`src/rtl/udp_header_tx_pkg.sv`:
```
// Shared types and constants for the UDP header transmitter.
// Package name udp_pkg is kept short so it can be reused by the UDP payload stage.
package udp_pkg;

  typedef enum logic [2:0] {
    IDLE,
    SRC_PORT_TX,
    DST_PORT_TX,
    LEN_TX,
    CSUM_TX
  } udp_tx_state_e;

  localparam logic [7:0]  UDP_PROTO   = 8'h11;
  localparam logic [15:0] UDP_HDR_LEN = 16'd8;

  // MSB-first byte pick from a 16-bit header field.
  function automatic logic [7:0] field_byte(input logic [15:0] word, input logic lsb_sel);
    return lsb_sel ? word[7:0] : word[15:8];
  endfunction

endpackage

```
`src/rtl/udp_header_tx_if.sv`:
```
// Start/field/stream bundle between the IP header stage, the UDP header
// transmitter and the payload stage.
interface udp_header_tx_if;
  logic        ip_header_tx_udp_done;
  logic [15:0] udp_s_port;
  logic [15:0] udp_d_port;
  logic [15:0] udp_len;
  logic [31:0] ip_s_addr;
  logic [31:0] ip_d_addr;
  logic [31:0] payload_sum;
  logic [7:0]  data_out;
  logic        data_valid;
  logic        udp_header_tx_done;

  modport master (
    output ip_header_tx_udp_done, udp_s_port, udp_d_port, udp_len,
           ip_s_addr, ip_d_addr, payload_sum,
    input  data_out, data_valid, udp_header_tx_done
  );

  modport slave (
    input  ip_header_tx_udp_done, udp_s_port, udp_d_port, udp_len,
           ip_s_addr, ip_d_addr, payload_sum,
    output data_out, data_valid, udp_header_tx_done
  );
endinterface

```
`src/rtl/udp_header_tx_csum16_fold.sv`:
```
// Combinational 32->16 one's-complement fold with final inversion.
// Two carry passes are enough: the first sum is at most 17 bits wide.
module csum16_fold (
  input  logic [31:0] sum,
  output logic [15:0] csum
);
  logic [16:0] pass1;
  logic [16:0] pass2;

  always_comb begin
    pass1 = {1'b0, sum[15:0]} + {1'b0, sum[31:16]};
    pass2 = {1'b0, pass1[15:0]} + {16'h0000, pass1[16]};
    csum  = ~pass2[15:0];
  end
endmodule

```
`src/rtl/udp_header_tx.sv`:
```
// UDP header serialiser: 8 bytes MSB-first after the IP header stage's done pulse.
// Optional checksum generation is enabled with `define UDP_CHECKSUM_EN.
module udp_header_tx
  import udp_pkg::*;
#(
  parameter int HDR_BYTES = int'(UDP_HDR_LEN)
) (
  input  logic aclk,
  input  logic areset,
  udp_header_tx_if.slave bus
);

  udp_tx_state_e state_q, state_d;
  logic          cnt_q, cnt_d;
  logic          start_accept;

  logic [15:0] s_port_q;
  logic [15:0] d_port_q;
  logic [15:0] len_q;
  logic [15:0] csum_word;

  assign start_accept = (state_q == IDLE) && bus.ip_header_tx_udp_done;

  always_ff @(posedge aclk) begin
    if (areset) begin
      state_q <= IDLE;
      cnt_q   <= 1'b0;
    end else begin
      state_q <= state_d;
      cnt_q   <= cnt_d;
    end
  end

  // Holding registers: inputs are only guaranteed stable in the start cycle.
  always_ff @(posedge aclk) begin
    if (start_accept) begin
      s_port_q <= bus.udp_s_port;
      d_port_q <= bus.udp_d_port;
      len_q    <= bus.udp_len + 16'(HDR_BYTES);
    end
  end

  always_comb begin
    state_d = state_q;
    cnt_d   = cnt_q;
    if (state_q == IDLE) begin
      cnt_d = 1'b0;
      if (bus.ip_header_tx_udp_done) state_d = SRC_PORT_TX;
    end else begin
      cnt_d = ~cnt_q;
      if (cnt_q) begin
        unique case (state_q)
          SRC_PORT_TX: state_d = DST_PORT_TX;
          DST_PORT_TX: state_d = LEN_TX;
          LEN_TX:      state_d = CSUM_TX;
          default:     state_d = IDLE;
        endcase
      end
    end
  end

  always_comb begin
    logic [15:0] word;
    word                   = 16'h0000;
    bus.data_out           = 8'h00;
    bus.data_valid         = 1'b0;
    bus.udp_header_tx_done = 1'b0;
    unique case (state_q)
      SRC_PORT_TX: word = s_port_q;
      DST_PORT_TX: word = d_port_q;
      LEN_TX:      word = len_q;
      CSUM_TX:     word = csum_word;
      default:     word = 16'h0000;
    endcase
    if (state_q != IDLE) begin
      bus.data_valid         = 1'b1;
      bus.data_out           = field_byte(word, cnt_q);
      bus.udp_header_tx_done = (state_q == CSUM_TX) && cnt_q;
    end
  end

`ifdef UDP_CHECKSUM_EN
  logic [31:0] ip_s_q;
  logic [31:0] ip_d_q;
  logic [31:0] payload_q;
  logic [31:0] acc_q;
  logic [15:0] csum_q;
  logic [15:0] term_a;
  logic [31:0] term_b;
  logic        acc_en;
  logic        fold_en;
  logic [15:0] csum_raw;

  always_ff @(posedge aclk) begin
    if (start_accept) begin
      ip_s_q    <= bus.ip_s_addr;
      ip_d_q    <= bus.ip_d_addr;
      payload_q <= bus.payload_sum;
    end
  end

  // Two pseudo-header/header terms per byte cycle, last pair in the first LEN byte.
  always_comb begin
    term_a  = 16'h0000;
    term_b  = 32'h0000_0000;
    acc_en  = 1'b0;
    fold_en = 1'b0;
    unique case (state_q)
      SRC_PORT_TX: begin
        acc_en = 1'b1;
        term_a = cnt_q ? ip_d_q[31:16] : ip_s_q[31:16];
        term_b = {16'h0000, (cnt_q ? ip_d_q[15:0] : ip_s_q[15:0])};
      end
      DST_PORT_TX: begin
        acc_en = 1'b1;
        term_a = cnt_q ? s_port_q : {8'h00, UDP_PROTO};
        term_b = {16'h0000, (cnt_q ? d_port_q : len_q)};
      end
      LEN_TX: begin
        if (cnt_q) begin
          fold_en = 1'b1;
        end else begin
          acc_en = 1'b1;
          term_a = len_q;
          term_b = payload_q;
        end
      end
      default: ;
    endcase
  end

  always_ff @(posedge aclk) begin
    if (areset || start_accept) acc_q <= 32'h0000_0000;
    else if (acc_en)            acc_q <= acc_q + {16'h0000, term_a} + term_b;
  end

  csum16_fold u_fold (
    .sum  (acc_q),
    .csum (csum_raw)
  );

  // A zero checksum means "none" on the wire, so it is sent as all-ones.
  always_ff @(posedge aclk) begin
    if (fold_en) csum_q <= (csum_raw == 16'h0000) ? 16'hFFFF : csum_raw;
  end

  assign csum_word = csum_q;
`else
  logic unused_csum_inputs;
  assign unused_csum_inputs = ^{bus.ip_s_addr, bus.ip_d_addr, bus.payload_sum};
  assign csum_word = 16'h0000;
`endif

endmodule

```
`src/flat_wrapper.sv`:
```
// flat-port wrapper written by rule: the top's interface ports become plain ports
module udp_header_tx_flat import udp_pkg::*;
#(
  parameter int HDR_BYTES = int'(UDP_HDR_LEN)
)
  (aclk, areset, bus_ip_header_tx_udp_done, bus_udp_s_port, bus_udp_d_port, bus_udp_len, bus_ip_s_addr, bus_ip_d_addr, bus_payload_sum, bus_data_out, bus_data_valid, bus_udp_header_tx_done);
  udp_header_tx_if bus_i ();
  input  logic aclk;
  input  logic areset;
  input wire logic [$bits(bus_i.ip_header_tx_udp_done)-1:0] bus_ip_header_tx_udp_done;
  input wire logic [$bits(bus_i.udp_s_port)-1:0] bus_udp_s_port;
  input wire logic [$bits(bus_i.udp_d_port)-1:0] bus_udp_d_port;
  input wire logic [$bits(bus_i.udp_len)-1:0] bus_udp_len;
  input wire logic [$bits(bus_i.ip_s_addr)-1:0] bus_ip_s_addr;
  input wire logic [$bits(bus_i.ip_d_addr)-1:0] bus_ip_d_addr;
  input wire logic [$bits(bus_i.payload_sum)-1:0] bus_payload_sum;
  output wire logic [$bits(bus_i.data_out)-1:0] bus_data_out;
  output wire logic [$bits(bus_i.data_valid)-1:0] bus_data_valid;
  output wire logic [$bits(bus_i.udp_header_tx_done)-1:0] bus_udp_header_tx_done;
  assign bus_i.ip_header_tx_udp_done = bus_ip_header_tx_udp_done;
  assign bus_i.udp_s_port = bus_udp_s_port;
  assign bus_i.udp_d_port = bus_udp_d_port;
  assign bus_i.udp_len = bus_udp_len;
  assign bus_i.ip_s_addr = bus_ip_s_addr;
  assign bus_i.ip_d_addr = bus_ip_d_addr;
  assign bus_i.payload_sum = bus_payload_sum;
  assign bus_data_out = bus_i.data_out;
  assign bus_data_valid = bus_i.data_valid;
  assign bus_udp_header_tx_done = bus_i.udp_header_tx_done;
  udp_header_tx #(.HDR_BYTES(HDR_BYTES)) u_core (.aclk(aclk), .areset(areset), .bus(bus_i));
endmodule
```
`config.mk`:
```
export PLATFORM = asap7
export DESIGN_NAME = udp_header_tx_flat
export DESIGN_NICKNAME = d
export VERILOG_FILES = /design/src/rtl/udp_header_tx_pkg.sv /design/src/rtl/udp_header_tx_if.sv /design/src/rtl/udp_header_tx_csum16_fold.sv /design/src/rtl/udp_header_tx.sv /design/src/flat_wrapper.sv
export SDC_FILE = /design/constraint.sdc
export NUM_CORES = 1
export LEC_CHECK = 0
export ABC_AREA = 1
export BUFFER_PORTS_ARGS = -buffer_cell BUFx2_ASAP7_75t_R
export CAP_MARGIN = 10
export CORE_MARGIN = 2.5
export CORE_UTILIZATION = 37
export CORNER = BC
export CTS_BUF_LIST = BUFx16f_ASAP7_75t_R
export CTS_CLUSTER_DIAMETER = 15
export CTS_CLUSTER_SIZE = 12
export DETAILED_ROUTE_END_ITERATION = 8
export PLACE_DENSITY_LB_ADDON = 0.3
export SYNTH_ARGS = -nofsm -noshare
export SYNTH_HDL_FRONTEND = slang
export SYNTH_SLANG_ARGS = --single-unit
export TNS_END_PERCENT = 50
```
`constraint.sdc`:
```
# times in ps, capacitances in fF
create_clock -name aclk -period 160 [get_ports aclk]
set_input_delay 16 -clock aclk [delete_from_list [all_inputs] [get_ports aclk]]
set_output_delay 16 -clock aclk [all_outputs]
set_load 1 [all_outputs]
```
`asap7_excerpts/config.mk`:
```
# From asap7/config.mk (excerpt)
# The design's config.mk overrides what is set with ?=.
export DONT_USE_CELLS          = *x1p*_ASAP7* *xp*_ASAP7*
export DONT_USE_CELLS          += SDF* ICG*
export MIN_ROUTING_LAYER       ?= M2
export MIN_CLK_ROUTING_LAYER   ?= M4
export MAX_ROUTING_LAYER       ?= M7
```
`asap7_excerpts/tech.lef`:
```
# From asap7/lef/asap7_tech_1x_201209.lef (excerpt)
LAYER M2
  TYPE ROUTING ;
  DIRECTION HORIZONTAL ;
  WIDTH 0.018 ;
  PITCH 0.045 0.036 ;
END M2
LAYER M3
  TYPE ROUTING ;
  DIRECTION VERTICAL ;
  PITCH 0.036 ;
  WIDTH 0.018 ;
END M3
LAYER M4
  TYPE ROUTING ;
  DIRECTION HORIZONTAL ;
  PITCH 0.048 ;
  WIDTH 0.024 ;
END M4
LAYER M5
  TYPE ROUTING ;
  DIRECTION VERTICAL ;
  PITCH 0.048 ;
  WIDTH 0.024 ;
END M5
LAYER M6
  TYPE ROUTING ;
  DIRECTION HORIZONTAL ;
  PITCH 0.064 ;
  WIDTH 0.032 ;
END M6
LAYER M7
  TYPE ROUTING ;
  DIRECTION VERTICAL ;
  PITCH 0.064 ;
  WIDTH 0.032 ;
  TYPE ROUTING ;
  DIRECTION VERTICAL ;
END M7
# From asap7/lef/asap7sc7p5t_28_R_1x_220121a.lef (excerpt)
SITE asap7sc7p5t
  CLASS CORE ;
  SIZE 0.054 BY 0.270 ;
END asap7sc7p5t
```
`asap7_excerpts/setRC.tcl`:
```
# From asap7/setRC.tcl (excerpt)
# kohm/um and fF/um, for estimates until the routed wires are extracted.
set_layer_rc -layer M2 -resistance 4.62311E-02 -capacitance 1.84542E-01
set_layer_rc -layer M3 -resistance 3.63251E-02 -capacitance 1.53955E-01
set_layer_rc -layer M4 -resistance 2.03083E-02 -capacitance 1.89434E-01
set_layer_rc -layer M5 -resistance 1.93005E-02 -capacitance 1.71593E-01
set_layer_rc -layer M6 -resistance 1.18619E-02 -capacitance 1.76146E-01
set_layer_rc -layer M7 -resistance 1.25311E-02 -capacitance 1.47030E-01
set_wire_rc -signal -resistance 3.23151E-02 -capacitance 1.73323E-01
set_wire_rc -clock -resistance 5.13971E-02 -capacitance 1.44549E-01
```
`asap7_excerpts/cells.lib`:
```
/* Excerpt of the cell library that the flow read, with its values unchanged. It holds, for a
   selection of cell families, the type with the most instances after synthesis of run 1. It also
   covers part of the worst setup path after layout of run 1. Some of that path's arcs have their
   delay table, with only the index points near the path's slews and loads. Where several tables fit
   an arc's edges, the slowest sets its delay; tables that set no delay on this path are left out.
   The other tables are samples, cut to their first index points. All files have the units and
   conditions of the first. Everything else is left out. */
/* asap7/lib/NLDM/asap7sc7p5t_AO_RVT_FF_nldm_211120.lib.gz */
library (asap7sc7p5t_AO_RVT_FF_nldm_211120) {
  delay_model : table_lookup;
  capacitive_load_unit (1,ff);
  leakage_power_unit : "1pW";
  time_unit : "1ps";
  voltage_unit : "1V";
  nom_temperature : 0;
  nom_voltage : 0.77;
  operating_conditions (PVT_0P77V_0C) {
    process : 1;
    temperature : 0;
    voltage : 0.77;
  }
  lu_table_template (delay_template_7x7_x1) {
    variable_1 : input_net_transition;
    variable_2 : total_output_net_capacitance;
  }
  cell (AO21x2_ASAP7_75t_R) {
    area : 0.10206;
    leakage_power () {
      value : 117.924;
    }
    pin (Y) {
      direction : output;
      function : "(A1 * A2) + (B)";
    }
    pin (A1) {
      direction : input;
      capacitance : 0.619635;
      rise_capacitance : 0.619635;
      fall_capacitance : 0.612907;
    }
    pin (A2) {
      direction : input;
      capacitance : 0.635558;
      rise_capacitance : 0.635482;
      fall_capacitance : 0.635558;
    }
    pin (B) {
      direction : input;
      capacitance : 0.635811;
      rise_capacitance : 0.628616;
      fall_capacitance : 0.635811;
    }
  }
  cell (AOI22x1_ASAP7_75t_R) {
    area : 0.1458;
    pin (Y) {
      direction : output;
      function : "(!A1 * !B1) + (!A1 * !B2) + (!A2 * !B1) + (!A2 * !B2)";
      timing () {
        related_pin : "A1";
        timing_sense : negative_unate;
        timing_type : combinational;
        when : "(A2 * !B1 * B2)";
        cell_fall (delay_template_7x7_x1) {
          index_1 ("5, 10");
          index_2 ("0.72, 1.44");
          values ( \
            "6.03963, 7.5836", \
            "6.84524, 8.53401" \
          );
        }
      }
    }
    pin (A1) {
      direction : input;
      capacitance : 1.19891;
      rise_capacitance : 1.19891;
      fall_capacitance : 1.18192;
    }
    pin (A2) {
      direction : input;
      capacitance : 1.33496;
      rise_capacitance : 1.33496;
      fall_capacitance : 1.33453;
    }
    pin (B1) {
      direction : input;
      capacitance : 1.10319;
      rise_capacitance : 1.10246;
      fall_capacitance : 1.10319;
    }
    pin (B2) {
      direction : input;
      capacitance : 1.24856;
      rise_capacitance : 1.23395;
      fall_capacitance : 1.24856;
    }
  }
}
/* asap7/lib/NLDM/asap7sc7p5t_INVBUF_RVT_FF_nldm_220122.lib.gz */
library (asap7sc7p5t_INVBUF_RVT_FF_nldm_211120) {
  lu_table_template (delay_template_7x7_x1) {
    variable_1 : input_net_transition;
    variable_2 : total_output_net_capacitance;
  }
  cell (BUFx3_ASAP7_75t_R) {
    area : 0.08748;
    pin (Y) {
      direction : output;
      function : "A";
      timing () {
        related_pin : "A";
        timing_sense : positive_unate;
        timing_type : combinational;
        cell_rise (delay_template_7x7_x1) {
          index_1 ("10, 20, 40, 80");
          index_2 ("2.88, 5.76");
          values ( \
            "14.7776, 17.6644", \
            "17.495, 20.3944", \
            "21.1285, 24.0605", \
            "25.8579, 28.8689" \
          );
        }
      }
    }
    pin (A) {
      direction : input;
      capacitance : 0.693513;
      rise_capacitance : 0.693366;
      fall_capacitance : 0.693513;
    }
  }
  cell (INVx1_ASAP7_75t_R) {
    area : 0.04374;
    leakage_power () {
      value : 32.6162;
    }
    pin (Y) {
      direction : output;
      function : "!A";
    }
    pin (A) {
      direction : input;
      capacitance : 0.683716;
      rise_capacitance : 0.683678;
      fall_capacitance : 0.683716;
    }
  }
  cell (INVx2_ASAP7_75t_R) {
    area : 0.05832;
    pin (Y) {
      direction : output;
      function : "!A";
      timing () {
        related_pin : "A";
        timing_sense : negative_unate;
        timing_type : combinational;
        cell_rise (delay_template_7x7_x1) {
          index_1 ("10, 20");
          index_2 ("1.44, 2.88");
          values ( \
            "6.27745, 8.52927", \
            "8.25895, 11.2629" \
          );
        }
      }
    }
    pin (A) {
      direction : input;
      capacitance : 1.32045;
      rise_capacitance : 1.31949;
      fall_capacitance : 1.32045;
    }
  }
}
/* asap7/lib/NLDM/asap7sc7p5t_OA_RVT_FF_nldm_211120.lib.gz */
library (asap7sc7p5t_OA_RVT_FF_nldm_211120) {
  lu_table_template (delay_template_7x7_x1) {
    variable_1 : input_net_transition;
    variable_2 : total_output_net_capacitance;
  }
  cell (OA21x2_ASAP7_75t_R) {
    area : 0.10206;
    leakage_power () {
      value : 118.393;
    }
    pin (Y) {
      direction : output;
      function : "(A1 * B) + (A2 * B)";
    }
    pin (A1) {
      direction : input;
      capacitance : 0.618357;
      rise_capacitance : 0.61012;
      fall_capacitance : 0.618357;
    }
    pin (A2) {
      direction : input;
      capacitance : 0.64849;
      rise_capacitance : 0.64849;
      fall_capacitance : 0.648421;
    }
    pin (B) {
      direction : input;
      capacitance : 0.636321;
      rise_capacitance : 0.636321;
      fall_capacitance : 0.629252;
    }
  }
  cell (OA22x2_ASAP7_75t_R) {
    area : 0.1458;
    pin (Y) {
      direction : output;
      function : "(A1 * B1) + (A1 * B2) + (A2 * B1) + (A2 * B2)";
      timing () {
        related_pin : "A1";
        timing_sense : positive_unate;
        timing_type : combinational;
        when : "(!A2 * B1 * !B2)";
        cell_rise (delay_template_7x7_x1) {
          index_1 ("10, 20");
          index_2 ("1.44, 2.88");
          values ( \
            "18.1024, 20.6611", \
            "21.1577, 23.6848" \
          );
        }
      }
    }
    pin (A1) {
      direction : input;
      capacitance : 0.610814;
      rise_capacitance : 0.603169;
      fall_capacitance : 0.610814;
    }
    pin (A2) {
      direction : input;
      capacitance : 0.649591;
      rise_capacitance : 0.649288;
      fall_capacitance : 0.649591;
    }
    pin (B1) {
      direction : input;
      capacitance : 0.563203;
      rise_capacitance : 0.563203;
      fall_capacitance : 0.562858;
    }
    pin (B2) {
      direction : input;
      capacitance : 0.618206;
      rise_capacitance : 0.618206;
      fall_capacitance : 0.611621;
    }
  }
}
/* asap7/lib/NLDM/asap7sc7p5t_SIMPLE_RVT_FF_nldm_211120.lib.gz */
library (asap7sc7p5t_SIMPLE_RVT_FF_nldm_250407) {
  lu_table_template (delay_template_7x7) {
    variable_1 : input_net_transition;
    variable_2 : total_output_net_capacitance;
  }
  power_lut_template (power_template_7x7) {
    variable_1 : input_transition_time;
    variable_2 : total_output_net_capacitance;
  }
  cell (NOR2x1_ASAP7_75t_R) {
    area : 0.08748;
    cell_leakage_power : 45.8729;
    leakage_power () {
      value : 45.8729;
    }
    pin (Y) {
      direction : output;
      function : "(!A * !B)";
      timing () {
        related_pin : "B";
        timing_sense : negative_unate;
        timing_type : combinational;
        cell_fall (delay_template_7x7) {
          index_1 ("5, 10, 20");
          index_2 ("0.72, 1.44, 2.88");
          values ( \
            "5.76459, 7.58798, 11.061", \
            "7.09374, 9.07232, 12.5792", \
            "8.81029, 11.4265, 15.6103" \
          );
        }
      }
      internal_power () {
        related_pin : "B";
        rise_power (power_template_7x7) {
          index_1 ("5, 10");
          index_2 ("0.72, 1.44, 2.88");
          values ( \
            "0.582777, 0.596245, 0.607077", \
            "0.567803, 0.578972, 0.593691" \
          );
        }
      }
    }
    pin (A) {
      direction : input;
      capacitance : 1.08944;
      rise_capacitance : 1.05275;
      fall_capacitance : 1.08944;
    }
    pin (B) {
      direction : input;
      capacitance : 1.10419;
      rise_capacitance : 1.10419;
      fall_capacitance : 1.10223;
    }
  }
}
/* asap7/lib/NLDM/asap7sc7p5t_SEQ_RVT_FF_nldm_220123.lib */
library (asap7sc7p5t_SEQ_RVT_FF_nldm_220123) {
  lu_table_template (delay_template_7x7) {
    variable_1 : input_net_transition;
    variable_2 : total_output_net_capacitance;
  }
  power_lut_template (passive_power_template_7x1) {
    variable_1 : input_transition_time;
  }
  cell (DFFHQNx1_ASAP7_75t_R) {
    area : 0.2916;
    leakage_power () {
      value : 150.698;
    }
    pin (QN) {
      direction : output;
      function : "IQN";
    }
    pin (CLK) {
      direction : input;
      capacitance : 0.52201;
      rise_capacitance : 0.517449;
      fall_capacitance : 0.52201;
      internal_power () {
        when : "(!D * !QN)";
        fall_power (passive_power_template_7x1) {
          index_1 ("5, 10");
          values ( \
            "0.729938, 0.724046" \
          );
        }
      }
    }
    pin (D) {
      direction : input;
      capacitance : 0.62135;
      rise_capacitance : 0.62135;
      fall_capacitance : 0.619256;
    }
    ff (IQN,IQNN) {
      clocked_on : "CLK";
      next_state : "!D";
    }
  }
  cell (DFFHQNx2_ASAP7_75t_R) {
    area : 0.30618;
    pin (QN) {
      direction : output;
      function : "IQN";
      timing () {
        related_pin : "CLK";
        timing_sense : non_unate;
        timing_type : rising_edge;
        cell_fall (delay_template_7x7) {
          index_1 ("5, 10");
          index_2 ("1.44, 2.88, 5.76");
          values ( \
            "39.9083, 43.9944, 50.5164", \
            "41.4538, 45.5373, 52.0612" \
          );
        }
      }
    }
    pin (CLK) {
      direction : input;
      capacitance : 0.521959;
      rise_capacitance : 0.517415;
      fall_capacitance : 0.521959;
    }
    pin (D) {
      direction : input;
      capacitance : 0.621553;
      rise_capacitance : 0.621553;
      fall_capacitance : 0.619432;
    }
    ff (IQN,IQNN) {
      clocked_on : "CLK";
      next_state : "!D";
    }
  }
}
```
### Word level (Yosys, flattened, before mapping)

Cells that the tools add are included.

* logic and storage cells: 28
* register bits: 52
* output and inout port bits: 10
* input port bits: 147

* bitwise operators: 1
* eq/ne operators: 5
* reduce and logical (&&, ||, !) cells: 7
* $add $sub $neg: 1
* mux-type cells: 9

Operators by type and width (count)
* $pmux W16 S3: 1
* $add A16 B4 Y16 const B: 1
* $mux W8: 2
* $mux W3: 3
* $pmux W3 S3: 1
* $eq A3 B2 Y1 const B: 2
* $eq A3 B1 Y1 const B: 1
* $eq A3 B3 Y1 const B: 1
* $logic_not A3 Y1: 1
* $reduce_bool A3 Y1: 1
* $logic_and A1 B1 Y1: 2
* $mux W1: 2
* $ne A2 B2 Y1 const B: 1
* $reduce_and A2 Y1: 1
* $reduce_bool A2 Y1: 1
* $reduce_or A2 Y1: 1
* $not A1 Y1: 1

### Logic depth before layout (Yosys ltp)

Gate-level depths: netlist of run 1.

* depth in word-level cells: 4
* depth in mapped cells: 8
* mapped depth without buffers: 7

### Worst setup path after synthesis of run 1

OpenSTA, ideal clock, no wires.

* path kind: register -> output
* from: register u_core.state_q[2]
* to: output bus_data_out[5]
* arrival time: 150.7 ps
* buffers on the path: 1
* cell stages (with the launch flop): 7
* slack: -6.7 ps
* required time: 144.0 ps
* cell sequence: DFFHQNx1 INVx1 NOR2x1 NAND2x1 BUFx3 OA22x2 AOI22x1

* cells in the longest elaborated chain, start to end: 4
* elaborated cells on any way between the ends: 7
* those cells by class: eq/ne (3); mux (3); reduce/logical (1)

RTL lines
* from (decl): line udp_header_tx.sv:13 `udp_tx_state_e state_q, state_d;`
* from (signal assigned): line udp_header_tx.sv:29 `state_q <= state_d;`
* $eq A3 B1 Y1 / $eq A3 B2 Y1 (equally long branches): line udp_header_tx.sv:68 `unique case (state_q)`
* $pmux W16 S3: line udp_header_tx.sv:68
* $mux W8: line udp_header_tx_pkg.sv:18 `return lsb_sel ? word[7:0] : word[15:8];`
* $mux W8 (*): line udp_header_tx.sv:75 `if (state_q != IDLE) begin`
* to (decl): line flat_wrapper.sv:17 `output wire logic [$bits(bus_i.data_out)-1:0] bus_data_out;`

Mark *: on every way between the ends. The rest lies on a longest branch, timed or not.

### Worst setup path in the final report of run 1

* from: register u_core.state_q[2]
* to: output bus_data_out[4]

The elaborated chain is that of the path after synthesis.

### The excerpt's cells in the synthesized netlist of run 1

Cells by type
* DFFHQNx1: count 52, area 15.163 µm²
* NOR2x1: count 51, area 4.461 µm²
* AO21x2: count 38, area 3.878 µm²
* INVx1: count 28, area 1.225 µm²
* OA21x2: count 20, area 2.041 µm²
* AOI22x1: count 14, area 2.041 µm²
* OA22x2: count 10, area 1.458 µm²
* BUFx3: count 1, area 0.087 µm²
* other types (23): count 78, area 9.900 µm²
* total: count 292, area 40.255 µm²

### Cell delays on the worst setup path of the routed design of run 1

Loads are pin plus wire capacitance. Wire resistance can move a delay away from a plain table lookup.

* path kind: register -> output
* clock arrival at the launching flip-flop: 31.4 ps

Arcs
* DFFHQNx2: arc CLK to QN, transitions rise to fall, input wire delay 0.0 ps, input slew 9.5 ps, fanout 2, output load 2.16 fF, cell delay 43.3 ps
* INVx2: arc A to Y, transitions fall to rise, input wire delay 0.2 ps, input slew 18.6 ps, fanout 2, output load 1.86 fF, cell delay 8.8 ps
* NOR2x1: arc B to Y, transitions rise to fall, input wire delay 0.1 ps, input slew 10.5 ps, fanout 2, output load 2.33 fF, cell delay 11.3 ps
* NAND2x1: arc B to Y, transitions fall to rise, input wire delay 0.2 ps, input slew 18.6 ps, fanout 4, output load 3.61 fF, cell delay 18.6 ps
* BUFx3: arc A to Y, transitions rise to rise, input wire delay 0.3 ps, input slew 27.0 ps, fanout 7, output load 5.25 fF, cell delay 20.9 ps
* OA22x2: arc A1 to Y, transitions rise to rise, input wire delay 0.7 ps, input slew 14.7 ps, fanout 1, output load 1.53 fF, cell delay 19.6 ps
* AOI22x1: arc A1 to Y, transitions rise to fall, input wire delay 0.2 ps, input slew 9.0 ps, fanout 1, output load 0.88 fF, cell delay 7.0 ps
* BUFx3: arc A to Y, transitions fall to fall, input wire delay 0.1 ps, input slew 14.4 ps, fanout 1, output load 1.75 fF, cell delay 15.4 ps

* arrival time: 178.4 ps
* required time: 144.0 ps
* slack: -34.4 ps

==> run summary, run 1 <==
The run finished, with violations left. The final reports fail on setup timing. Data on the critical path is required at its endpoint by 144 ps. The worst endpoint data arrival time is 178 ps.

Synthesis instantiated 31 different standard cells from the library. The highest achievable clock rate is 5140 MHz. Summed over all instances, the cell type with the most area after synthesis is DFFHQNx1_ASAP7_75t_R. In the final layout, the share of cells above drive strength 1 is 59.0%. The routed design uses 68 µm of M4 wire.

Final weighted congestion of routability-driven global placement: 0.526. The startpoint identified for the worst hold timing path is bus_udp_len[7]. The die covers 238 µm². The first global-routing pass estimated 1420 µm of wire.

After synthesis the cells add up to 40.3 µm². The placed instances occupy a cell area of 46.2 µm². Detailed placement finished with a half-perimeter wire length of 676 µm. The final count of hold timing violations is 0. The later pin in the worst-skew pair is clocked with a latency of 33 ps. STA classifies the critical path startpoint as a flip-flop. In this run the deepest clock path goes through 2 buffers.

Counting I/O delays and the setup requirement, the final critical path takes 194 ps. Total congestion overflow after global routing: 0. Counting every sink on the clock net gives 52. Counting the buffers created by CTS gives 5.

The cell count of the worst reg-to-reg path was 8. The detailed router finished its first iteration with 33 violations. The final route contains 2951 vias.

The largest fanout on the critical path was 7; the final design area excluding fillers was 54.6 µm². The number of design rule violations left after detail routing is 0, and the proportion of synthesized flip-flops having asynchronous set or reset is 0%. After clock tree synthesis, the clock-pin slew on the worst setup and hold paths is 10 ps.

For the number of fill cells in the layout, the log shows 546. The final layout contains 566 nets. The primary flip-flop cell chosen by synthesis mapping was DFFHQNx1_ASAP7_75t_R. The tools report the antenna diode instance count as 0. The root buffer cell chosen for the clock tree is BUFx16f_ASAP7_75t_R.

The tools report the core box area as 104 µm². The tools report the minimum setup slack among reg-to-reg paths as -18 ps. TritonCTS built the clock tree. From left edge to right edge, the die measures 15.4 µm. By instance count, the leading cell after synthesis is DFFHQNx1_ASAP7_75t_R.

For the smallest hold slack, the log shows 2.60 ps. In this run the power density over the cells is 41100 nW/µm². Area growth from synthesis to layout: 35.7%.

The floorplan has 37 rows. The number of register bits inferred by synthesis came out at 52. Across the run, the number of max-cap violations was 0. In the routed layout, each cell is associated on average with a via count of 5.97. The wire length per cell was 1.84 µm; the post-synthesis instance total was 292. The most critical setup path has its startpoint at u_core.state_q[2]. For the first-pass iteration count of the detailed router, the log shows 3.

The pin count of the biggest net entering global routing was 17; the fraction of post-synthesis cell area in the top cell type by area was 37.7%. Synthesis produced a netlist with a net count of 439. Counting instances, the worst hold path has a depth of 3.

The number of global-route vias before repair is 2870. The height of the chip was 15.4 µm; the share of the cycle needed by the critical path after routing was 122%. The end of the worst register-to-register path was u_core.s_port_q[2].

The logs give 157 for the number of top-level design ports and 34.1 nW for the leakage power. The clock arrives with 2.09 ps of skew. The tools report the M2 wire length as 378 µm.

For the portion of the post-synthesis area used by sequential elements, the log shows 37.7%. The logs give 0 for the number of routed nets with antenna violations and 83.4% for the worst slew margin relative to its limit. The endpoint type of the worst setup path was a primary output. The count of synthesis-stage warnings from yosys was 1. In this run the mean area of a mapped cell was 0.138 µm².

The number of max-slew violations in the final report is 0. The tightest min-delay check is of the input port to flip-flop type. Summed over all nets, wire length on M3 after detailed routing comes to 400 µm. The worst setup margin is -34.4 ps.

The overall routed net length was 911 µm. The worst setup path is of the flip-flop to primary output kind. Setup violations remaining at the end of the flow were counted as 57. The path with the worst hold slack has its endpoint at u_core.len_q[7]. The H-tree was split into 2 levels. Sorting the synthesized cells by area gives the leading types as DFFHQNx1_ASAP7_75t_R (38%), NOR2x1_ASAP7_75t_R (11%), AO21x2_ASAP7_75t_R (9.6%), AOI22x1_ASAP7_75t_R (5.1%), OA21x2_ASAP7_75t_R (5.1%). For this configuration, the core starts out at a cell density of 38.9%. The quantity of I/O buffers inserted on ports is 60, and the total global routing track utilization is 4.54%.

Transition at the pin with the smallest max-transition slack: 53.0 ps. Setup repair after global routing could not meet its margin everywhere. The commonest cells after synthesis are DFFHQNx1_ASAP7_75t_R (52), NOR2x1_ASAP7_75t_R (51), AO21x2_ASAP7_75t_R (38). IR analysis of the VDD net gives a maximum drop of 0.0162 V.

Startpoint of the worst-slack reg-to-reg timing path: u_core.state_q[2].
-- layout make-up --
class | instances | area [µm²] | share of cell area (%)
clock inverters | 3 | 0.146 | 0.267
well taps | 74 | 2.16 | 3.95
repair inverters | 1 | 0.102 | 0.187
flip-flops and latches | 52 | 15.2 | 27.8
multi-input cells | 194 | 21.9 | 40.1
repair buffers | 135 | 12.0 | 22.0
clock buffers | 5 | 1.60 | 2.93
inverters | 30 | 1.46 | 2.67
-- kinds of logic after synthesis --
logic type | count (synthesis) | synth area share [%]
AOI/OAI and AO/OA | 107 | 30.4
and+or+nand+nor | 84 | 20.6
DFF | 52 | 37.7
buffers and inverters | 47 | 10.5
xor gates and xnor gates | 2 | 0.797
-- critical path: stages (launching register included) --
cell and delay, ps:
DFFHQNx2_ASAP7_75t_R 43, INVx2_ASAP7_75t_R 9, NOR2x1_ASAP7_75t_R 11, NAND2x1_ASAP7_75t_R 19, BUFx3_ASAP7_75t_R 21, OA22x2_ASAP7_75t_R 20
AOI22x1_ASAP7_75t_R 7, BUFx3_ASAP7_75t_R 15
-- report_power, final --
part | switching (W) | internal [W] | total (W)
sequential | 0.000132 | 0.000762 | 0.000894
clock | 0.000185 | 0.000290 | 0.000475
combinational | 0.000383 | 0.000494 | 0.000877
-- state kept, by name, indices dropped and copies added, names as in the netlist --
name,count
u_core.d_port_q,16
u_core.cnt_q,1
u_core.state_q,3
u_core.len_q,16
u_core.s_port_q,16
-- repair_timing --
action / in CTS / in global routing
endpoints found under the hold margin: 38 / 0
hold buffers: 38 / 0
pin swaps: 8 / 6
setup buffers: 11 / 3
endpoints found under the setup margin: 54 / 57
gates cloned: 6 / 1
gates resized for setup: 25 / 32
-- cell usage in the layout, fill, tap and decap left out, types with 10 or more instances in the layout --
| cell | n |
|---|---|
| AOI22x1_ASAP7_75t_R | 14 |
| DFFHQNx1_ASAP7_75t_R | 49 |
| OA21x2_ASAP7_75t_R | 20 |
| BUFx6f_ASAP7_75t_R | 11 |
| INVx1_ASAP7_75t_R | 26 |
| BUFx2_ASAP7_75t_R | 90 |
| BUFx3_ASAP7_75t_R | 28 |
| NOR2x1_ASAP7_75t_R | 35 |
| NAND2x1_ASAP7_75t_R | 17 |
| OA22x2_ASAP7_75t_R | 10 |
| AO21x2_ASAP7_75t_R | 38 |
| NOR2x2_ASAP7_75t_R | 19 |
-- metrics by stage --
step / total power (W) / TNS [ps] / util (%) / instances / setup slack [ps]
2_1_floorplan: 0.00151 / 0 / - / 292 / 1.53
3_3_place_gp: 0.00160 / -396 / 44.6 / 430 / -15.5
3_5_place_dp: 0.00161 / -451 / 44.6 / 430 / -16.6
4_1_cts: 0.00218 / -520 / 51.2 / 492 / -36.9
5_1_grt: 0.00231 / -1085 / 52.8 / 494 / -41.3
6_report: 0.00225 / -808 / 52.8 / 494 / -34.4
-- worst max-delay path by stage --
stage | cells past startpoint | to | slack [ps]
4_1_cts | 7 | bus_data_out[1] | -37
3_3_place_gp | 6 | bus_data_out[4] | -15
6_report | 7 | bus_data_out[4] | -34
2_1_floorplan | 6 | bus_data_out[5] | 2
5_1_grt | 7 | bus_data_out[1] | -41
3_5_place_dp | 6 | bus_data_out[4] | -17
-- metal layers --
layer  vias up  part of all wire, %  global-route usage (%)
M1        1229                    -                       -
M3         113                   44                    8.06
M4          42                  7.5                    1.99
M5           0                  6.9                    2.29
M6           0                    0                       0
M2        1567                   41                    9.97
M7           -                    0                       0
No activity file was read; power rests on OpenSTA's default activity.
==> inputs of run 2 (changes only) <==
--- a/config.mk
+++ b/config.mk
@@ -16,6 +16,7 @@
 export CTS_CLUSTER_SIZE = 12
 export DETAILED_ROUTE_END_ITERATION = 8
 export PLACE_DENSITY_LB_ADDON = 0.3
+export RECOVER_POWER = 100
 export SYNTH_ARGS = -nofsm -noshare
 export SYNTH_HDL_FRONTEND = slang
 export SYNTH_SLANG_ARGS = --single-unit
==> run summary, run 2 (synthesized netlist as in run 1, its figures left out) <==
The uppermost metal layer occupied by signal nets was M5. The tree is rooted in a BUFx16f_ASAP7_75t_R. STA puts the critical path data required time at 144 ps.

The run gives 5 as the number of buffers added by the clock tree synthesis step. VDD sags by at most 0.0162 V. The H-tree depth is 2. 157 I/O pins were placed. For the final count of hold timing violations, the log shows 0.

Among cell families on the critical path, the largest total delay comes from buffers and inverters. In the final layout, the share of cells above drive strength 1 is 58.8%. The number of standard-cell rows in the floorplan came out at 37. Together, buffers and inverters on the worst path number 3.

The worst slew margin relative to its limit was 83.3%. The tools report the worst endpoint data arrival time as 178 ps. Dividing the detail-routed wire length by the instance count gives 1.85 µm. After detailed routing, the number of remaining DRC violations is 0. In the final routing, the length of wire on M2 measures 380 µm.

The count of buffers added on input and output ports is 60. From left edge to right edge, the die measures 15.4 µm. Summed over all nets, the half-perimeter wirelength after detailed placement is 676 µm. The run gives -34.5 ps as the worst setup margin.

The number of routed nets with antenna violations is 0. Leakage power: 34.0 nW. Setup repair after global routing could not meet its margin everywhere. The critical path goes through INVx2 -> NOR2x1 -> NAND2x1 -> BUFx3 -> OA22x2 -> AOI22x1 -> BUFx3. In this run the register-to-register setup slack is -26 ps.

Of all nets on the critical path, the largest fanout is 7. The area growth from synthesis to layout came out at 35.4%. Detailed routing placed a total of 402 µm of wire on M3.

The final weighted congestion of routability-driven global placement is 0.526. At the pin with the least slew margin, the transition time is 53.4 ps. Most common library cell in the layout ignoring fill and taps: BUFx2_ASAP7_75t_R. TritonCTS built the clock tree. The final route contains 2948 vias. The antenna diode instance count is 0. For the worst-skew pair, the clock arrives at the later sink with an insertion delay of 33 ps. The tools report the maximum clock skew at final layout as 2.10 ps. The number of max-slew violations in the final report was 0. For the wire length on M4, the log shows 67 µm. After layout, the minimum clock period comes to 194 ps.

The run finished, with violations left. The final net count is 566, and the number of global-route vias before repair is 2870. The startpoint identified for the worst hold timing path is bus_udp_len[7].

Entering global routing, the biggest net connects 17 pins. No sink is reached through more buffers than the 2 on the longest clock path. The first global-routing pass estimated 1420 µm of wire. The routed via count divided by cell count works out to 5.97. Cell type of the slowest stage on the worst timing path: DFFHQNx2_ASAP7_75t_R.

The tools report the initial cell density of the core as 38.9%. Summed over all layers, the global routing overflow is 0. The critical path starts at u_core.state_q[2]. At the placement stage, the worst setup path has a slack of -16.6 ps.

On the worst path, the slowest cell contributes a delay of 43 ps. For the detailed router's first-iteration violation count, the log shows 28. The startpoint of the worst-slack reg-to-reg timing path is u_core.state_q[2]. The category of the worst setup path launch point is a flip-flop. The number of fill cells in the layout was 548. Global routing used 4.54% of the available tracks. The tools report the highest achievable clock rate as 5140 MHz. Counting stages on the worst path, the most repeated cell is BUFx3_ASAP7_75t_R. The library cells used most frequently in the layout, excluding fill and tap cells, are BUFx2_ASAP7_75t_R (91), DFFHQNx1_ASAP7_75t_R (49), AO21x2_ASAP7_75t_R (38). The run gives 3 as the first-pass iteration count of the detailed router. The share of the cycle needed by the critical path after routing was 122%. Across the run, the number of max-cap violations was 0. The logs give 52 for the clock sink count and 104 µm² for the core box area. Measured along the y axis, the die boundary spans 15.4 µm. Worst min-delay path category: input port to flip-flop. The checks that failed: setup timing. Setup violations remaining at the end of the flow were counted as 58. The overall routed net length came out at 913 µm. The clock input transition at the sequential cells of the worst setup and hold paths was 10 ps. The die covers 238 µm². Hold timing on the final database bottoms out at a slack of 2.61 ps. The largest registers in the layout are u_core.d_port_q: 16 flops, u_core.len_q: 16 flops, u_core.s_port_q: 16 flops.

For this design the ratio of total power to cell area is 41100 nW/µm². The worst setup path category was flip-flop to primary output. The worst setup path is captured at a primary output.
## run 2: power by group
part	switching [W]	internal (W)	total, W
registers	0.000132	0.000762	0.000894
clock network	0.000185	0.000290	0.000475
logic	0.000381	0.000492	0.000873
total	0.000698	0.00154	0.00224
## run 2: stage by stage
step	utilization (%)	total power [W]	TNS (ps)	std cells	area, µm²
after floorplan	-	0.00151	0	292	40.3
after global placement	44.6	0.00160	-396	430	46.2
after detailed placement	44.6	0.00161	-451	430	46.2
after CTS	51.2	0.00218	-520	492	53.0
after global routing	52.6	0.00231	-1529	494	54.5
final	52.6	0.00224	-1226	494	54.5
## run 2: final timing paths
kind,to,cells after the start
max,bus_data_out[4],7
max reg2reg,u_core.s_port_q[2],8
min reg2reg,u_core.len_q[7],1
min,u_core.len_q[7],3
## run 2: layout make-up
class	count	area, µm²	area share, %
Clock buffer	5	1.60	2.94
Multi-Input combinational cell	194	21.8	40.0
Sequential cell	52	15.2	27.9
Clock inverter	3	0.146	0.268
Inverter	30	1.46	2.68
Tap cell	74	2.16	3.96
Timing Repair Buffer	135	12.0	22.1
Timing Repair inverter	1	0.102	0.187
## run 2: worst reg2reg max path: stages, from the launching register on
cell                  delay, ps
DFFHQNx2_ASAP7_75t_R         43
BUFx3_ASAP7_75t_R            17
BUFx6f_ASAP7_75t_R           12
NAND3x1_ASAP7_75t_R          24
NOR2x2_ASAP7_75t_R           15
BUFx6f_ASAP7_75t_R           21
BUFx12f_ASAP7_75t_R          24
NOR2x1_ASAP7_75t_R           10
AO21x2_ASAP7_75t_R           12
## run 2: metal layers
metal	global-route usage (%)	up-vias
M7	0	-
M5	2.29	0
M1	-	1230
M4	1.99	42
M2	9.97	1566
M6	0	0
M3	8.06	110
## run 2: timing repair
action,CTS,global route
setup buffers,11,3
gates cloned,6,1
resized for setup,25,32
endpoints found under the hold margin,38,0
setup endpoints to repair,54,57
hold buffers,38,0
pin swaps,8,6
==> inputs of run 3 (changes only) <==
--- a/config.mk
+++ b/config.mk
@@ -19,5 +19,7 @@
 export RECOVER_POWER = 100
 export SYNTH_ARGS = -nofsm -noshare
 export SYNTH_HDL_FRONTEND = slang
+export SYNTH_HIERARCHICAL = 1
+export SYNTH_MINIMUM_KEEP_SIZE = 0
 export SYNTH_SLANG_ARGS = --single-unit
 export TNS_END_PERCENT = 50
==> run summary, run 3 <==
Worst min-delay path category: input port to flip-flop. The required time of the critical path is 144 ps, and the post-synthesis instance total is 304. Ranked by total cell area, the synthesized netlist is headed by DFFHQNx1_ASAP7_75t_R (38%), NOR2x1_ASAP7_75t_R (13%), AO21x2_ASAP7_75t_R (9.7%), AOI22x1_ASAP7_75t_R (6.6%), INVx1_ASAP7_75t_R (4.2%). The final weighted congestion of routability-driven global placement came out at 0.535. The launch point of the critical path was u_core/state_q[2]. The run gives 61 as the setup-violating endpoint count in the final report. The largest area contributor in the netlist is DFFHQNx1_ASAP7_75t_R. Power density of the placed cells: 67800 nW/µm². The floorplan step defined a die boundary enclosing 237 µm².

The top cell types in the final layout, fill and taps aside, are BUFx2_ASAP7_75t_R (90), DFFHQNx1_ASAP7_75t_R (49), NOR2x1_ASAP7_75t_R (48). On the final layout, the worst clock skew is 2.44 ps. The tools report the minimum setup slack among reg-to-reg paths as -25 ps.

The post-synthesis area per instance was 0.131 µm²; the synthesized netlist net count was 451. For the estimated wirelength of the detail-placed design, the log shows 716 µm. The commonest cells after synthesis are NOR2x1_ASAP7_75t_R (59), DFFHQNx1_ASAP7_75t_R (52), AO21x2_ASAP7_75t_R (38), INVx1_ASAP7_75t_R (38), AOI22x1_ASAP7_75t_R (18). In this run the remaining antenna-violating nets after routing total 0. The final count of hold timing violations is 0, and the smallest hold slack is 1.62 ps. The tree is rooted in a BUFx16f_ASAP7_75t_R. After global routing the overflow that remains totals 0. For this run, the register share of the synthesized area comes to 38.0%.

The setup TNS after final layout was -1284 ps; the area growth from synthesis to layout was 39.5%. In the synthesized netlist the async set-or-reset flop fraction comes to 0%. Category of the worst setup path launch point: a flip-flop. The number of antenna diodes in the final layout is 0. The most common library cell in the layout ignoring fill and taps is BUFx2_ASAP7_75t_R. The worst hold path begins at bus_udp_len[9]. For the worst flop-to-flop path, the logic depth is 9. For the number of global-route vias before repair, the log shows 2890. The signal on the critical path passes through AND3x4 -> BUFx6f -> AOI22x1 -> AOI22x1 -> BUFx3. For this block, the via count after detailed routing is 2958. The tools report the startpoint of the worst-slack reg-to-reg timing path as u_core/state_q[2]. After the first detailed-routing iteration, the DRC count stood at 46. Of the post-synthesis cell area, the dominant cell type holds 38.0%.

Cells fill 54.0% of the core in the end. The most common cell in the synthesized netlist is NOR2x1_ASAP7_75t_R. The largest fanout on the critical path works out to 10.

The final net count is 582, and the fraction of final layout cells sized beyond drive strength 1 is 53.7%. The worst setup margin is -35.4 ps, and the highest achievable clock rate is 5120 MHz. The routed via count divided by cell count is 5.80.

The synthesized netlist occupies a cell area of 39.9 µm². The run gives 157 as the number of top-level design ports. In the final layout, the registers with the most flip-flops are u_core/d_port_q: 16 flops, u_core/len_q: 16 flops, u_core/s_port_q: 16 flops.

Wires add up to 945 µm. The path with the worst hold slack has its endpoint at u_core/len_q[9]. The largest single stage delay on the critical path is 53 ps. Measured along the x axis, the die boundary spans 15.4 µm. In this run the critical register-to-register path is captured at u_core/len_q[13]. The count of maximum capacitance violations is 0, and the quantity of I/O buffers inserted on ports is 60. The critical path is of the flip-flop to primary output type.

The checks that failed: setup timing. The smallest clock period supported by the final layout is computed as 195 ps. The tools report the initial cell density of the core as 38.7%. Buffers inserted during clock tree synthesis total 5. Global routing used 4.82% of the available tracks. For the number of design rule violations left after detail routing, the log shows 0. The wire length per cell is 1.85 µm. The run finished, with violations left. The cell area after placement came out at 47.3 µm². The maximum clock insertion buffer count came out at 2.

The logs give 33 ps for the clock latency reported for the late side of the worst-skew pair and 0.00378 W for the total power of the final layout. By instance count, the cell type seen most on the critical path is AOI22x1_ASAP7_75t_R. The tools report the highest ir drop seen on vdd as 0.0182 V. The number of max-slew violations in the final report is 0, and the final design area excluding fillers is 55.7 µm². The transition at the pin with the smallest max-transition slack is 47.2 ps. In the finished design, the share of the clock period the worst path needs comes to 122%. During synthesis, Yosys emitted a total of 33 warnings.

The number of cells on the worst hold path is 3. Clock-pin slew was measured on the worst setup and hold paths at 10 ps. The endpoint type of the worst setup path was a primary output.

The cell type of the slowest stage on the worst timing path was DFFHQNx2_ASAP7_75t_R. TritonCTS built the clock tree. The logs give 2 for the H-tree depth and 29 for the distinct cell type count of the synthesized netlist. Entering global routing, the biggest net connects 18 pins. The number of standard-cell rows in the floorplan was 37.

The logs give 103 µm² for the core box area and 179 ps for the worst endpoint data arrival time. Setup repair after global routing could not meet its margin everywhere. The clock sink count was 52. In this run the static leakage power is 34.6 nW. Primary flip-flop cell chosen by synthesis mapping: DFFHQNx1_ASAP7_75t_R. The tools report the worst slew margin relative to its limit as 85.2%. Before antenna repair, the detailed router went through 4 iterations.

The number of register bits inferred by synthesis was 52. The height of the chip was 15.4 µm. The global-route wire length before repair came out at 1450 µm.
## run 3: changes by cell type after synthesis, sizes merged, moves of 3 or more
cell	previous run	this run
OA22	10	0
OAI21	7	11
AOI22	14	18
INV	30	40
OAI22	3	7
BUF	17	14
OA21	20	15
NOR2	53	64
## run 3: layer usage
metal  vias to the layer above  wire (µm)  GRT usage, %
M1                        1259          -             -
M2                        1547        378          10.3
M3                         113        435          9.24
M4                          39         70          2.01
M5                           0         61          1.89
M6                           0          0             0
M7                           -          0             0
## run 3: timing repair
action	in CTS	in global routing
gates resized for setup	34	31
setup endpoints to repair	46	59
setup buffers	5	3
endpoints found under the hold margin	36	0
pin swaps	9	16
cloned	6	4
hold buffers	36	0
## run 3: final cells by class
class                      count  area [µm²]
clock buffer                   6        1.92
clock inverter                 2       0.146
fill                         545        47.4
inverter                      40        1.92
multi-input combinational    200        22.5
sequential                    52        15.2
tap                           74        2.16
timing repair buffer         135        11.7
timing repair inverter         1      0.0729
## run 3: logic make-up after synthesis
group           count (synthesis)  synth area share, %
buf+inv                        54                 8.44
flops                          52                 38.0
simple gates                   93                 23.2
xor+xnor                        2                0.804
compound gates                103                 29.6
## run 3: worst max path at each step
stage / cells past startpoint / endpoint / slack (ps)
after floorplan: 6 / bus_data_out[3] / -2
after global placement: 7 / bus_data_out[1] / -13
after detailed placement: 7 / bus_data_out[1] / -14
after CTS: 6 / bus_data_out[0] / -33
after global routing: 7 / bus_data_out[1] / -40
final: 5 / bus_data_out[5] / -35
## run 3: through the flow
step,setup WS [ps],instances
2_1_floorplan,-1.77,304
5_1_grt,-39.6,510
3_5_place_dp,-14.0,448
3_3_place_gp,-13.1,448
6_report,-35.4,510
4_1_cts,-32.7,503
## run 3: report_power, final
part           switching, W  leakage, nW  internal [W]
clock              0.000198         2.05      0.000347
combinational      0.000959         24.4       0.00107
sequential         0.000219         8.22      0.000977
total               0.00138         34.6       0.00240
## run 3: worst max-delay path, delay by kind of cell (launching register included)
family	cells	cell delay (ps)
AND/OR/NAND/NOR	1	29
flip-flops	1	53
buffers and inverters	2	33
AO/OA/AOI/OAI	2	27
